`src/rtl/pipelined_cla_adder.sv`:
```
// Carry-pipelined carry-lookahead adder/subtractor with a valid/ready stream interface.
// Each BLOCK-bit lookahead group is resolved in its own stage, so an operation takes NBLK cycles.
module pipelined_cla_adder #(
    parameter int WIDTH = 32,
    parameter int BLOCK = 8
) (
    input  logic             clk,
    input  logic             rst_n,
    input  logic             in_valid,
    output logic             in_ready,
    input  logic [WIDTH-1:0] in1,
    input  logic [WIDTH-1:0] in2,
    input  logic             cin,
    input  logic             sub,
    output logic             out_valid,
    input  logic             out_ready,
    output logic [WIDTH-1:0] sum,
    output logic             cout,
    output logic             ovf
);
    localparam int NBLK = WIDTH / BLOCK;

    if (WIDTH % BLOCK != 0) begin : g_bad_width
        $error("WIDTH must be a multiple of BLOCK");
    end

    // Stage k of these arrays is pipeline register S(k+1).
    logic             valid_q [NBLK];
    logic             valid_d [NBLK];
    logic [WIDTH-1:0] a_q     [NBLK];
    logic [WIDTH-1:0] a_d     [NBLK];
    logic [WIDTH-1:0] b_q     [NBLK];
    logic [WIDTH-1:0] b_d     [NBLK];
    logic [WIDTH-1:0] s_q     [NBLK];
    logic [WIDTH-1:0] s_d     [NBLK];
    logic             c_q     [NBLK];
    logic             c_d     [NBLK];
    logic             cm_q    [NBLK];
    logic             cm_d    [NBLK];

    logic             src_valid [NBLK];
    logic [WIDTH-1:0] src_a     [NBLK];
    logic [WIDTH-1:0] src_b     [NBLK];
    logic [WIDTH-1:0] src_s     [NBLK];
    logic             src_c     [NBLK];

    logic [BLOCK-1:0] grp_g;
    logic [BLOCK-1:0] grp_p;
    logic [BLOCK:0]   grp_c;
    logic             advance;

    // Flattened sum-of-products carries: c[i+1] = g[i] | p[i]g[i-1] | ... | p[i..0]c0.
    function automatic logic [BLOCK:0] cla_carries(input logic [BLOCK-1:0] g,
                                                   input logic [BLOCK-1:0] p,
                                                   input logic c0);
        logic [BLOCK:0] c;
        logic           acc;
        logic           pp;
        c[0] = c0;
        for (int i = 0; i < BLOCK; i++) begin
            acc = g[i];
            pp  = p[i];
            for (int j = i - 1; j >= 0; j--) begin
                acc = acc | (pp & g[j]);
                pp  = pp & p[j];
            end
            c[i+1] = acc | (pp & c0);
        end
        return c;
    endfunction

    assign advance   = !valid_q[NBLK-1] | out_ready;
    assign in_ready  = advance;
    assign out_valid = valid_q[NBLK-1];
    assign sum       = s_q[NBLK-1];
    assign cout      = c_q[NBLK-1];
    assign ovf       = cm_q[NBLK-1] ^ c_q[NBLK-1];

    always_comb begin
        grp_g = '0;
        grp_p = '0;
        grp_c = '0;

        src_valid[0] = in_valid;
        src_a[0]     = in1;
        src_b[0]     = sub ? ~in2 : in2;
        src_s[0]     = '0;
        src_c[0]     = sub | cin;
        for (int k = 1; k < NBLK; k++) begin
            src_valid[k] = valid_q[k-1];
            src_a[k]     = a_q[k-1];
            src_b[k]     = b_q[k-1];
            src_s[k]     = s_q[k-1];
            src_c[k]     = c_q[k-1];
        end

        for (int k = 0; k < NBLK; k++) begin
            grp_g = src_a[k][k*BLOCK +: BLOCK] & src_b[k][k*BLOCK +: BLOCK];
            grp_p = src_a[k][k*BLOCK +: BLOCK] ^ src_b[k][k*BLOCK +: BLOCK];
            grp_c = cla_carries(grp_g, grp_p, src_c[k]);

            valid_d[k] = src_valid[k];
            a_d[k]     = src_a[k];
            b_d[k]     = src_b[k];
            s_d[k]     = src_s[k];
            s_d[k][k*BLOCK +: BLOCK] = grp_p ^ grp_c[BLOCK-1:0];
            c_d[k]     = grp_c[BLOCK];
            cm_d[k]    = grp_c[BLOCK-1];
        end
    end

    always_ff @(posedge clk or negedge rst_n) begin
        if (!rst_n) begin
            for (int k = 0; k < NBLK; k++) begin
                valid_q[k] <= 1'b0;
                a_q[k]     <= '0;
                b_q[k]     <= '0;
                s_q[k]     <= '0;
                c_q[k]     <= 1'b0;
                cm_q[k]    <= 1'b0;
            end
        end else if (advance) begin
            for (int k = 0; k < NBLK; k++) begin
                valid_q[k] <= valid_d[k];
                a_q[k]     <= a_d[k];
                b_q[k]     <= b_d[k];
                s_q[k]     <= s_d[k];
                c_q[k]     <= c_d[k];
                cm_q[k]    <= cm_d[k];
            end
        end
    end

endmodule

```
`config.mk`:
```
export PLATFORM = ihp-sg13g2
export DESIGN_NAME = pipelined_cla_adder
export DESIGN_NICKNAME = d
export VERILOG_FILES = /design/src/rtl/pipelined_cla_adder.sv
export SDC_FILE = /design/constraint.sdc
export NUM_CORES = 1
export LEC_CHECK = 0
export ABC_AREA = 1
export BUFFER_PORTS_ARGS = -buffer_cell sg13g2_buf_2
export CAP_MARGIN = 10
export CORE_UTILIZATION = 50
export CTS_BUF_LIST = sg13g2_buf_8 sg13g2_buf_16
export DETAILED_ROUTE_END_ITERATION = 8
export HOLD_SLACK_MARGIN = 0.1
export PLACE_DENSITY = 0.68
export SYNTH_ARGS = -nofsm -noshare
export SYNTH_HDL_FRONTEND = slang
export SYNTH_SLANG_ARGS = --single-unit
```
`constraint.sdc`:
```
create_clock -name clk -period 1.7 [get_ports clk]
set_input_delay 0.34 -clock clk [delete_from_list [all_inputs] [get_ports clk]]
set_output_delay 0.34 -clock clk [all_outputs]
set_load 0.01 [all_outputs]
```
==> results of run 1 <==
final timing paths:
kind | endpoint | cells after the start
max | in_ready | 4
max reg2reg | s_d[23]$_DFFE_PN0P_ | 12
min in group asynchronous | s_d[40]$_DFFE_PN0P_ | 2
min | a_d[87]$_DFFE_PN0P_ | 2
min reg2reg | b_d[92]$_DFFE_PN0P_ | 2
max in group asynchronous | a_d[83]$_DFFE_PN0P_ | 3
worst max-delay path, delay by kind of cell (launching register included):
kind / cells / cell delay (ps)
buf+inv: 3 / 360
flops: 1 / 180
simple gates: 1 / 160
metrics by stage:
| stage | util, % | worst slack [ps] | cell area [µm²] |
|---|---|---|---|
| 3_3_place_gp | 56.3 | 181 | 16700 |
| 2_1_floorplan | - | 315 | 15400 |
| 4_1_cts | 61.5 | 244 | 18300 |
| 5_1_grt | 61.6 | 153 | 18300 |
| 6_report | 61.6 | 299 | 18300 |
| 3_5_place_dp | 56.3 | 120 | 16700 |
sequential cells by signal, summed over array words and instances, names as in the netlist:
register	cells
sum	32
a_d	48
c_q	3
b_d	48
cm_q	1
src_valid	3
out_valid	1
s_d	48
cout	1
routing by layer:
layer / track usage (%) / vias up
Metal1: - / 3358
Metal2: 17.2 / 2481
Metal3: 12.3 / 20
Metal4: 0 / 0
Metal5: 0 / -
cell families after synthesis:
| family | after synthesis | share of synthesized area (%) |
|---|---|---|
| compound gates | 136 | 8.05 |
| xor+xnor | 57 | 5.39 |
| buf+inv | 123 | 5.25 |
| flops | 185 | 59.0 |
| mux | 60 | 7.09 |
| simple gates | 299 | 15.2 |
cell type report:
type | instances | area [µm²]
Multi-Input combinational cell | 552 | 5490
Clock buffer | 49 | 1500
Sequential cell | 185 | 9060
Clock inverter | 7 | 38.1
Fill cell | 1506 | 11400
Timing Repair Buffer | 207 | 1760
Inverter | 84 | 461
cell usage after synthesis:
| library cell | count |
|---|---|
| a21oi_1 | 66 |
| nor4_1 | 1 |
| nand2_1 | 140 |
| buf_4 | 1 |
| inv_2 | 2 |
| nand2b_1 | 8 |
| nor2_2 | 1 |
| xor2_1 | 15 |
| a22oi_1 | 1 |
| mux2_1 | 60 |
| nor2_1 | 92 |
| o21ai_1 | 69 |
| xnor2_1 | 42 |
| nand3_1 | 32 |
| dfrbpq_1 | 185 |
| nand4_1 | 1 |
| and2_1 | 2 |
| buf_16 | 1 |
| buf_8 | 1 |
| inv_1 | 82 |
| nand2_2 | 14 |
| nand3b_1 | 3 |
| buf_1 | 36 |
| and2_2 | 1 |
| nor2b_1 | 4 |
report_power, final:
group / switching [mW] / total, mW / internal (mW)
logic: 1.84 / 3.52 / 1.69
registers: 0.584 / 8.96 / 8.37
clock network: 1.33 / 4.13 / 2.80
repair_timing:
| item | in CTS | in global routing |
|---|---|---|
| endpoints found under the hold margin | 0 | 3 |
| setup endpoints to repair | 0 | 0 |
| hold buffers | 0 | 3 |
| gates resized for setup | 0 | 0 |
==> summary.txt, run 1 <==
Outcome
  • Status: complete, but fails checks
  • Violated checks: fanout limit

Finish
  • Share of cells above drive strength 1: 16.8%
  • Commonest cells after routing, fill and taps aside: dfrbpq_1 (185), nand2_1 (140), buf_2 (112), nor2_1 (92)
  • # diodes: 0
  • Fin cells: 1,084
  • Leading cell type in the layout, fill and taps excluded: dfrbpq_1
  • Final Net Count: 1,149
  • Area Growth Syn to Fin: 19.3%

Synthesis
  • Post-Synthesis Cells: 860
  • Synthesized Nets: 930
  • Synth area leaders: dfrbpq_1 (59%), mux2_1 (7.1%), nand2_1 (6.6%)
  • Share of the synthesized area in the top cell type: 59.0%
  • Synth area leader: dfrbpq_1
  • Flops & latches, synth: 185
  • Synth warnings: 1
  • Register area share after synthesis: 59.0%
  • Mapped Area: 0.0154 mm²
  • Mean Syn Cell Area: 17.9 µm²
  • Cell variety after synth: 25

Clocking
  • Clock sink count: 185
  • Clk buf depth: 3
  • Clock Latency Late Sink: 380 ps
  • Setup Buffers After CTS: 0
  • H-tree depth: 5
  • Clk pin slew, worst setup/hold paths: 30 ps
  • CTS tree: done
  • Clk root buf: buf_8
  • CTS Buf Count: 49

Setup path
  • Critical path, cell by cell: nor2b_1 -> inv_1 -> buf_2 -> buf_2
  • Worst Setup Start Kind: register
  • CP most frequent cell: buf_2
  • CP max FO: 4
  • Crit path arrival time: 1060 ps
  • Critical path origin: out_valid$_DFFE_PN0P_
  • Reg-to-reg startpoint: c_q[2]$_DFFE_PN0P_
  • Slowest cell on crit path: dfrbpq_1
  • Reg2Reg Setup Slack: 380 ps
  • Worst Setup Path Type: reg2out
  • CP peak stage delay: 180 ps
  • Endpoint class of the critical path: output port
  • Data required time of the worst path: 1360 ps

Timing
  • Worst clock skew: 15.2 ps
  • Min Hold Slack: 156 ps
  • RSZ-0062 raised after global routing: false
  • Least-Margin Pin Slew: 249 ps
  • Final setup fails: 0
  • Period utilization: 82.4%
  • Hold Violations, Final: 0
  • Fmax: 714 MHz
  • Pins over their fanout limit: 1
  • Setup TNS: 0 ps
  • Tmin final: 1400 ps
  • Rel. slew slack: 90.1%
  • Fin. max-slew vios: 0

Flow run
  • Max Cap Viol: 0

Place
  • Dpl hpwl: 18.1 mm
  • Port bufs: 105
  • Placed insts: 1,025
  • Gpl congestion: 0.510

Detailed routing
  • Antenna violation net count after detailed routing: 0
  • Initial drt markers: 205
  • DRC Markers: 0
  • Metal4 wire len: 62 µm
  • Drt total wl: 23.4 mm
  • Routed vias: 5,859
  • DR WL/cell: 21.6 µm
  • Highest routed layer: Metal4
  • DR WL Metal3: 10.7 mm
  • Drt first pass iters: 4
  • Via density: 5.40
  • Metal2 WL: 12.7 mm

Die
  • Initial core utilization: 51.7%
  • Die ar.: 0.0442 mm²
  • Core area: 0.0297 mm²
  • Tap cell count: 0
  • FP Rows: 45
  • Chip width: 210 µm
  • Die height: 210 µm
  • Num ports: 106

Power
  • Leak: 844 nW
  • Overall power: 16.6 mW
  • Peak supply drop: 10,200 µV
  • Power Density: 907 mW/mm²

Global routing
  • First-pass GRT wire length: 37.6 mm
  • Antenna violations before repair: 0
  • Vias in the first global route: 6,249
  • GRT overflow: 0
  • Largest net degree at the start of global routing: 17
  • Overall routing resource usage: 7.23%

Worst hold path
  • Hold_sp: in1[23]
  • Hold crit path type: in2reg
(Power assumes the default switching activity.)
==> run 2, diff against run 1 <==
- PLACE_DENSITY: 0.68 -> 0.71
- clock period: 1.7 -> 1.2 ns (I/O delays scaled with it)
==> summary.txt, run 2 (synthesis gave the netlist of run 1 again) <==
Outcome
  • Status: complete, but fails checks
  • Violated checks: fanout limit, setup timing

Power
  • Combinational Power Share: 24.3%
  • Peak supply drop: 18,200 µV
  • Net load switching power: 5.63 mW
  • Share of power burned in registers: 51.9%
  • Switching power share of the total: 23.0%
  • Clk pwr share: 23.8%
  • Power Density: 1220 mW/mm²
  • Leak: 771 nW
  • P_int: 18.9 mW

Global routing
  • GR Metal3 Demand/Resource: 12.5%
  • Antenna violations before repair: 0
  • Largest net degree at the start of global routing: 17
  • Overall routing resource usage: 7.99%
  • Metal4 global-route usage: 0%
  • Vias in the first global route: 6,717
  • Most used routing layer: Metal2
  • Metal2 usage: 20.3%
  • First-pass GRT wire length: 41.8 mm
  • GRT overflow: 0

Timing
  • Min Hold Slack: 203 ps
  • Pins over their fanout limit: 1
  • Period utilization: 103%
  • Least-Margin Pin Slew: 255 ps
  • Rel. slew slack: 89.8%
  • Final setup fails: 7
  • Fmax: 806 MHz
  • Worst clock skew: 13.8 ps
  • Fin. max-slew vios: 0
  • Tmin final: 1240 ps
  • Hold Violations, Final: 0
  • RSZ-0062 raised after global routing: true
  • Final worst-path setup slack: -40.6 ps

Die
  • Initial core utilization: 51.7%
  • Core area: 0.0297 mm²
  • Die ar.: 0.0442 mm²
  • Num ports: 106
  • Die height: 210 µm
  • Chip width: 210 µm
  • FP Rows: 45
  • Tap cell count: 0

Finish
  • Post-route cell area: 0.0201 mm²
  • Leading cell type in the layout, fill and taps excluded: dfrbpq_1
  • Area Growth Syn to Fin: 30.6%
  • # diodes: 0
  • Commonest cells after routing, fill and taps aside: dfrbpq_1 (177), buf_2 (136), nand2_1 (134), buf_1 (128), nor2_1 (89)
  • Share of cells above drive strength 1: 20.4%
  • Final Net Count: 1,274

Worst hold path
  • Hold_sp: in1[6]
  • Hold crit path type: in2reg

Setup path
  • Worst Setup Path Type: reg2reg
  • CP max FO: 3
  • Endpoint class of the critical path: register
  • Reg-to-reg startpoint: b_d[48]$_DFFE_PN0P_
  • Worst Setup Start Kind: register
  • Crit path arrival time: 1490 ps
  • Data required time of the worst path: 1450 ps
  • Critical path origin: b_d[48]$_DFFE_PN0P_

Place
  • Dpl hpwl: 18.8 mm
  • DP Area: 0.0173 mm²
  • Gpl congestion: 0.526
  • Port bufs: 105
  • Pre-CTS setup slack: -182 ps

Detailed routing
  • Drt total wl: 25.9 mm
  • DRC Markers: 0
  • DR WL Metal3: 11.2 mm
  • DR WL/cell: 21.4 µm
  • Metal4 wire len: 360 µm
  • Initial drt markers: 285
  • Via density: 5.30
  • Routed vias: 6,410
  • Antenna violation net count after detailed routing: 0
  • Drt first pass iters: 4
  • Metal2 WL: 14.4 mm

Flow run
  • Max Cap Viol: 0

Clocking
  • Clk buf depth: 3
  • Clock Latency Late Sink: 380 ps
  • H-tree depth: 5
  • CTS Buf Count: 49
  • Clk pin slew, worst setup/hold paths: 30 ps
  • Clk root buf: buf_8
  • Clock sink count: 185
  • CTS tree: done
[run 2: changes by cell type in the layout (fill, tap and decap cells not counted), sizes merged]
cell	before	now
dlygate4sd3	3	49
buf	253	332
[run 2: worst paths after layout]
check	cells past startpoint	end	slack [ps]
worst max-delay path	11	s_d[22]$_DFFE_PN0P_	-40
worst min-delay path	5	c_q[3]$_DFFE_PN0P_	200
worst max register to register	11	s_d[22]$_DFFE_PN0P_	-40
worst min register to register	2	sum[0]$_DFFE_PN0P_	290
max in group asynchronous	3	sum[24]$_DFFE_PN0P_	640
min in group asynchronous	2	src_valid[1]$_DFFE_PN0P_	220
[run 2: layout make-up]
| cell class | count | area (µm²) |
|---|---|---|
| Timing Repair Buffer | 332 | 3410 |
| Inverter | 84 | 479 |
| Clock inverter | 7 | 38.1 |
| Clock buffer | 49 | 1500 |
| Fill cell | 1368 | 9670 |
| Multi-Input combinational cell | 552 | 5540 |
| Sequential cell | 185 | 9080 |
[run 2: stage by stage]
step	util [%]	power (mW)	TNS [ps]	cells
6_report	67.5	24.5	-166	1209
5_1_grt	67.5	25.8	-1560	1209
4_1_cts	67.3	24.6	-302	1210
3_5_place_dp	58.2	18.2	-3900	1072
3_3_place_gp	58.2	18.0	-2860	1072
2_1_floorplan	-	16.2	-85.7	860
[run 2: worst max-delay path, cell delays in order, from the launching register on]
cell      delay, ps
dfrbpq_2        190
nor2_2           40
o21ai_1         130
nand2_1         100
nand3_1          60
nand3_1         100
nand3_1          70
nand3_1         120
buf_2           120
nand3_1          40
nand3b_1        100
o21ai_1          50
[run 2: layer usage]
layer,share of wire (%),vias to the layer above
Metal5,0,-
Metal1,-,3611
Metal4,1.4,0
Metal2,56,2719
Metal3,43,80
[run 2: what timing repair did]
item | CTS | global route
hold buffers | 49 | 0
hold endpoints to repair | 49 | 0
pin swaps | 7 | 11
endpoints found under the setup margin | 11 | 81
setup buffers | 33 | 13
resized for setup | 20 | 17
[run 2: power groups by stage]
| stage | sequential, mW | combinational, mW | clock, mW |
|---|---|---|---|
| floorplan | 12.7 | 3.52 | 0 |
| global placement | 12.7 | 5.31 | 0 |
| detailed placement | 12.8 | 5.45 | 0 |
| CTS | 12.8 | 5.92 | 5.90 |
| global route | 13.0 | 6.71 | 6.16 |
| finish | 12.7 | 5.95 | 5.84 |
==> run 3, diff against run 2 <==
- ABC_AREA: 1 -> unset
- PLACE_DENSITY: 0.71 -> 0.68
- clock period: 1.2 -> 1.44 ns (I/O delays scaled with it)
==> summary.txt, run 3 <==
Setup path
  • Data required time of the worst path: 1150 ps
  • CP most frequent cell: buf_2
  • Critical path, cell by cell: nor2b_2 -> inv_2 -> buf_4 -> buf_2 -> buf_2
  • Worst Setup Path Type: reg2out
  • Crit path arrival time: 1050 ps
  • Slowest cell on crit path: dfrbpq_1
  • Worst Setup Start Kind: register
  • Endpoint class of the critical path: output port
  • CP max FO: 8
  • CP peak stage delay: 190 ps
  • Reg2Reg Depth: 8

Flow run
  • Max Cap Viol: 0

Place
  • Port bufs: 105
  • Gpl congestion: 0.498
  • DP Area: 0.0180 mm²
  • Dpl hpwl: 19.7 mm
  • Pre-CTS setup slack: -102 ps
  • Placed insts: 1,027

Synthesis
  • Mapped Area: 0.0165 mm²
  • Post-synth top flop: dfrbpq_1
  • Synth area leaders: dfrbpq_1 (55%), mux2_1 (12%), o21ai_1 (5.8%)
  • Synth area leader: dfrbpq_1
  • Most frequent cell after synthesis: dfrbpq_1
  • Most frequent cells after synthesis: dfrbpq_1 (185), mux2_1 (112), o21ai_1 (105)
  • Share of the synthesized area in the top cell type: 54.9%
  • Cell variety after synth: 30
  • Synth warnings: 1
  • Mean Syn Cell Area: 19.4 µm²
  • Register area share after synthesis: 54.9%
  • Synthesized Nets: 921
  • Post-Synthesis Cells: 851
  • Flops & latches, synth: 185

Detailed routing
  • DR WL/cell: 23.8 µm
  • DRC Markers: 0
  • Drt total wl: 26.3 mm
  • Drt first pass iters: 4
  • Initial drt markers: 271
  • Via density: 5.80
  • Routed vias: 6,414
  • Antenna violation net count after detailed routing: 0

Power
  • Clk pwr share: 23.2%
  • Combinational Power Share: 24.4%
  • Power Density: 1060 mW/mm²
  • Share of power burned in registers: 52.4%
  • Peak supply drop: 11,400 µV
  • Switching power share of the total: 23.4%
  • Overall power: 21.1 mW
  • Net load switching power: 4.95 mW
  • Leak: 921 nW
  • P_int: 16.2 mW

Clocking
  • CTS tree: done
  • CTS Buf Count: 49
  • Clk pin slew, worst setup/hold paths: 30 ps
  • Clk root buf: buf_8
  • Clk buf depth: 3
  • Clock sink count: 185
  • Setup Buffers After CTS: 0
  • H-tree depth: 5
  • Clock Latency Late Sink: 370 ps

Timing
  • Min Hold Slack: 114 ps
  • Final setup fails: 0
  • RSZ-0062 raised after global routing: false
  • Final worst-path setup slack: 97.4 ps
  • Rel. slew slack: 90.3%
  • Period utilization: 93.2%
  • Worst clock skew: 5.11 ps
  • Least-Margin Pin Slew: 243 ps
  • Fin. max-slew vios: 0
  • Tmin final: 1340 ps
  • Fmax: 745 MHz
  • Pins over their fanout limit: 1
  • Hold Violations, Final: 0
  • Setup TNS: 0 ps

Finish
  • Post-route cell area: 0.0199 mm²
  • Footprint of the multi-input gates: 0.00677 mm²
  • Number of fill cells in the layout: 1,562
  • Final Util: 62.1%
  • # diodes: 0
  • Share of cells above drive strength 1: 16.7%
  • Register area: 0.00906 mm²
  • Area Growth Syn to Fin: 20.9%
  • Fin cells: 1,106
  • Final Net Count: 1,171
  • Commonest cells after routing, fill and taps aside: dfrbpq_1 (185), buf_2 (119), mux2_1 (112), buf_1 (111), o21ai_1 (105)
  • Leading cell type in the layout, fill and taps excluded: dfrbpq_1

Die
  • Die ar.: 0.0469 mm²
  • Initial core utilization: 51.3%
  • Die height: 217 µm
  • Chip width: 217 µm
  • Tap cell count: 0
  • Num ports: 106
  • Core area: 0.0321 mm²
  • FP Rows: 47

Global routing
  • Vias in the first global route: 6,924
  • First-pass GRT wire length: 42.8 mm
  • Antenna violations before repair: 0
  • GRT overflow: 0
  • Overall routing resource usage: 7.59%
  • Largest net degree at the start of global routing: 17

Worst hold path
  • Worst Hold Path Cells: 3
  • Hold crit path type: in2reg

Outcome
  • Violated checks: fanout limit
  • Status: complete, but fails checks
run 3: worst paths after layout:
check,from,slack (ps),endpoint
worst max register to register,c_q[1]$_DFFE_PN0P_,140,sum[28]$_DFFE_PN0P_
max in group asynchronous,rst_n,720,s_d[2]$_DFFE_PN0P_
worst max-delay path,out_valid$_DFFE_PN0P_,100,in_ready
worst min register to register,b_d[93]$_DFFE_PN0P_,280,b_d[93]$_DFFE_PN0P_
worst min-delay path,in1[10],110,a_d[74]$_DFFE_PN0P_
min in group asynchronous,rst_n,310,src_valid[2]$_DFFE_PN0P_
run 3: what timing repair did:
action                     CTS  global route
hold buffers                22             1
resized for setup            1             3
setup endpoints to repair    1             2
hold endpoints to repair    22             1
cloned                       0             0
run 3: power groups by stage:
stage	combinational, mW	sequential, mW	clock [mW]
after CTS	5.20	11.1	4.97
after floorplan	3.92	10.8	0
after global placement	5.03	11.1	0
after global routing	5.77	11.3	5.21
after detailed placement	5.12	11.1	0
final	5.16	11.1	4.89
run 3: area by class of cell:
class / instances / share of cell area [%]
sequential: 185 / 45.4
multi-input combinational: 579 / 33.9
clock buffer: 49 / 7.54
clock inverter: 7 / 0.191
timing repair buffer: 265 / 12.3
inverter: 21 / 0.582
run 3: layer usage:
| layer | wire [µm] | track usage, % | up-vias |
|---|---|---|---|
| Metal4 | 306 | 0.0745 | 0 |
| Metal2 | 14300 | 18.8 | 2767 |
| Metal5 | 0 | 0 | - |
| Metal1 | - | - | 3590 |
| Metal3 | 11700 | 12.2 | 57 |
run 3: kinds of logic after synthesis:
kind of cell,after synthesis,share of synthesized area [%]
and+or+nand+nor,210,10.8
DFF,185,54.9
AOI/OAI and AO/OA,172,10.3
muxes,112,12.3
buffers and inverters,87,4.10
xor gates and xnor gates,85,7.48
run 3: critical path, delay by kind of cell, from the launching register on:
| kind | cells | cell delay (ps) |
|---|---|---|
| simple gates | 1 | 140 |
| flops | 1 | 190 |
| buf+inv | 4 | 340 |
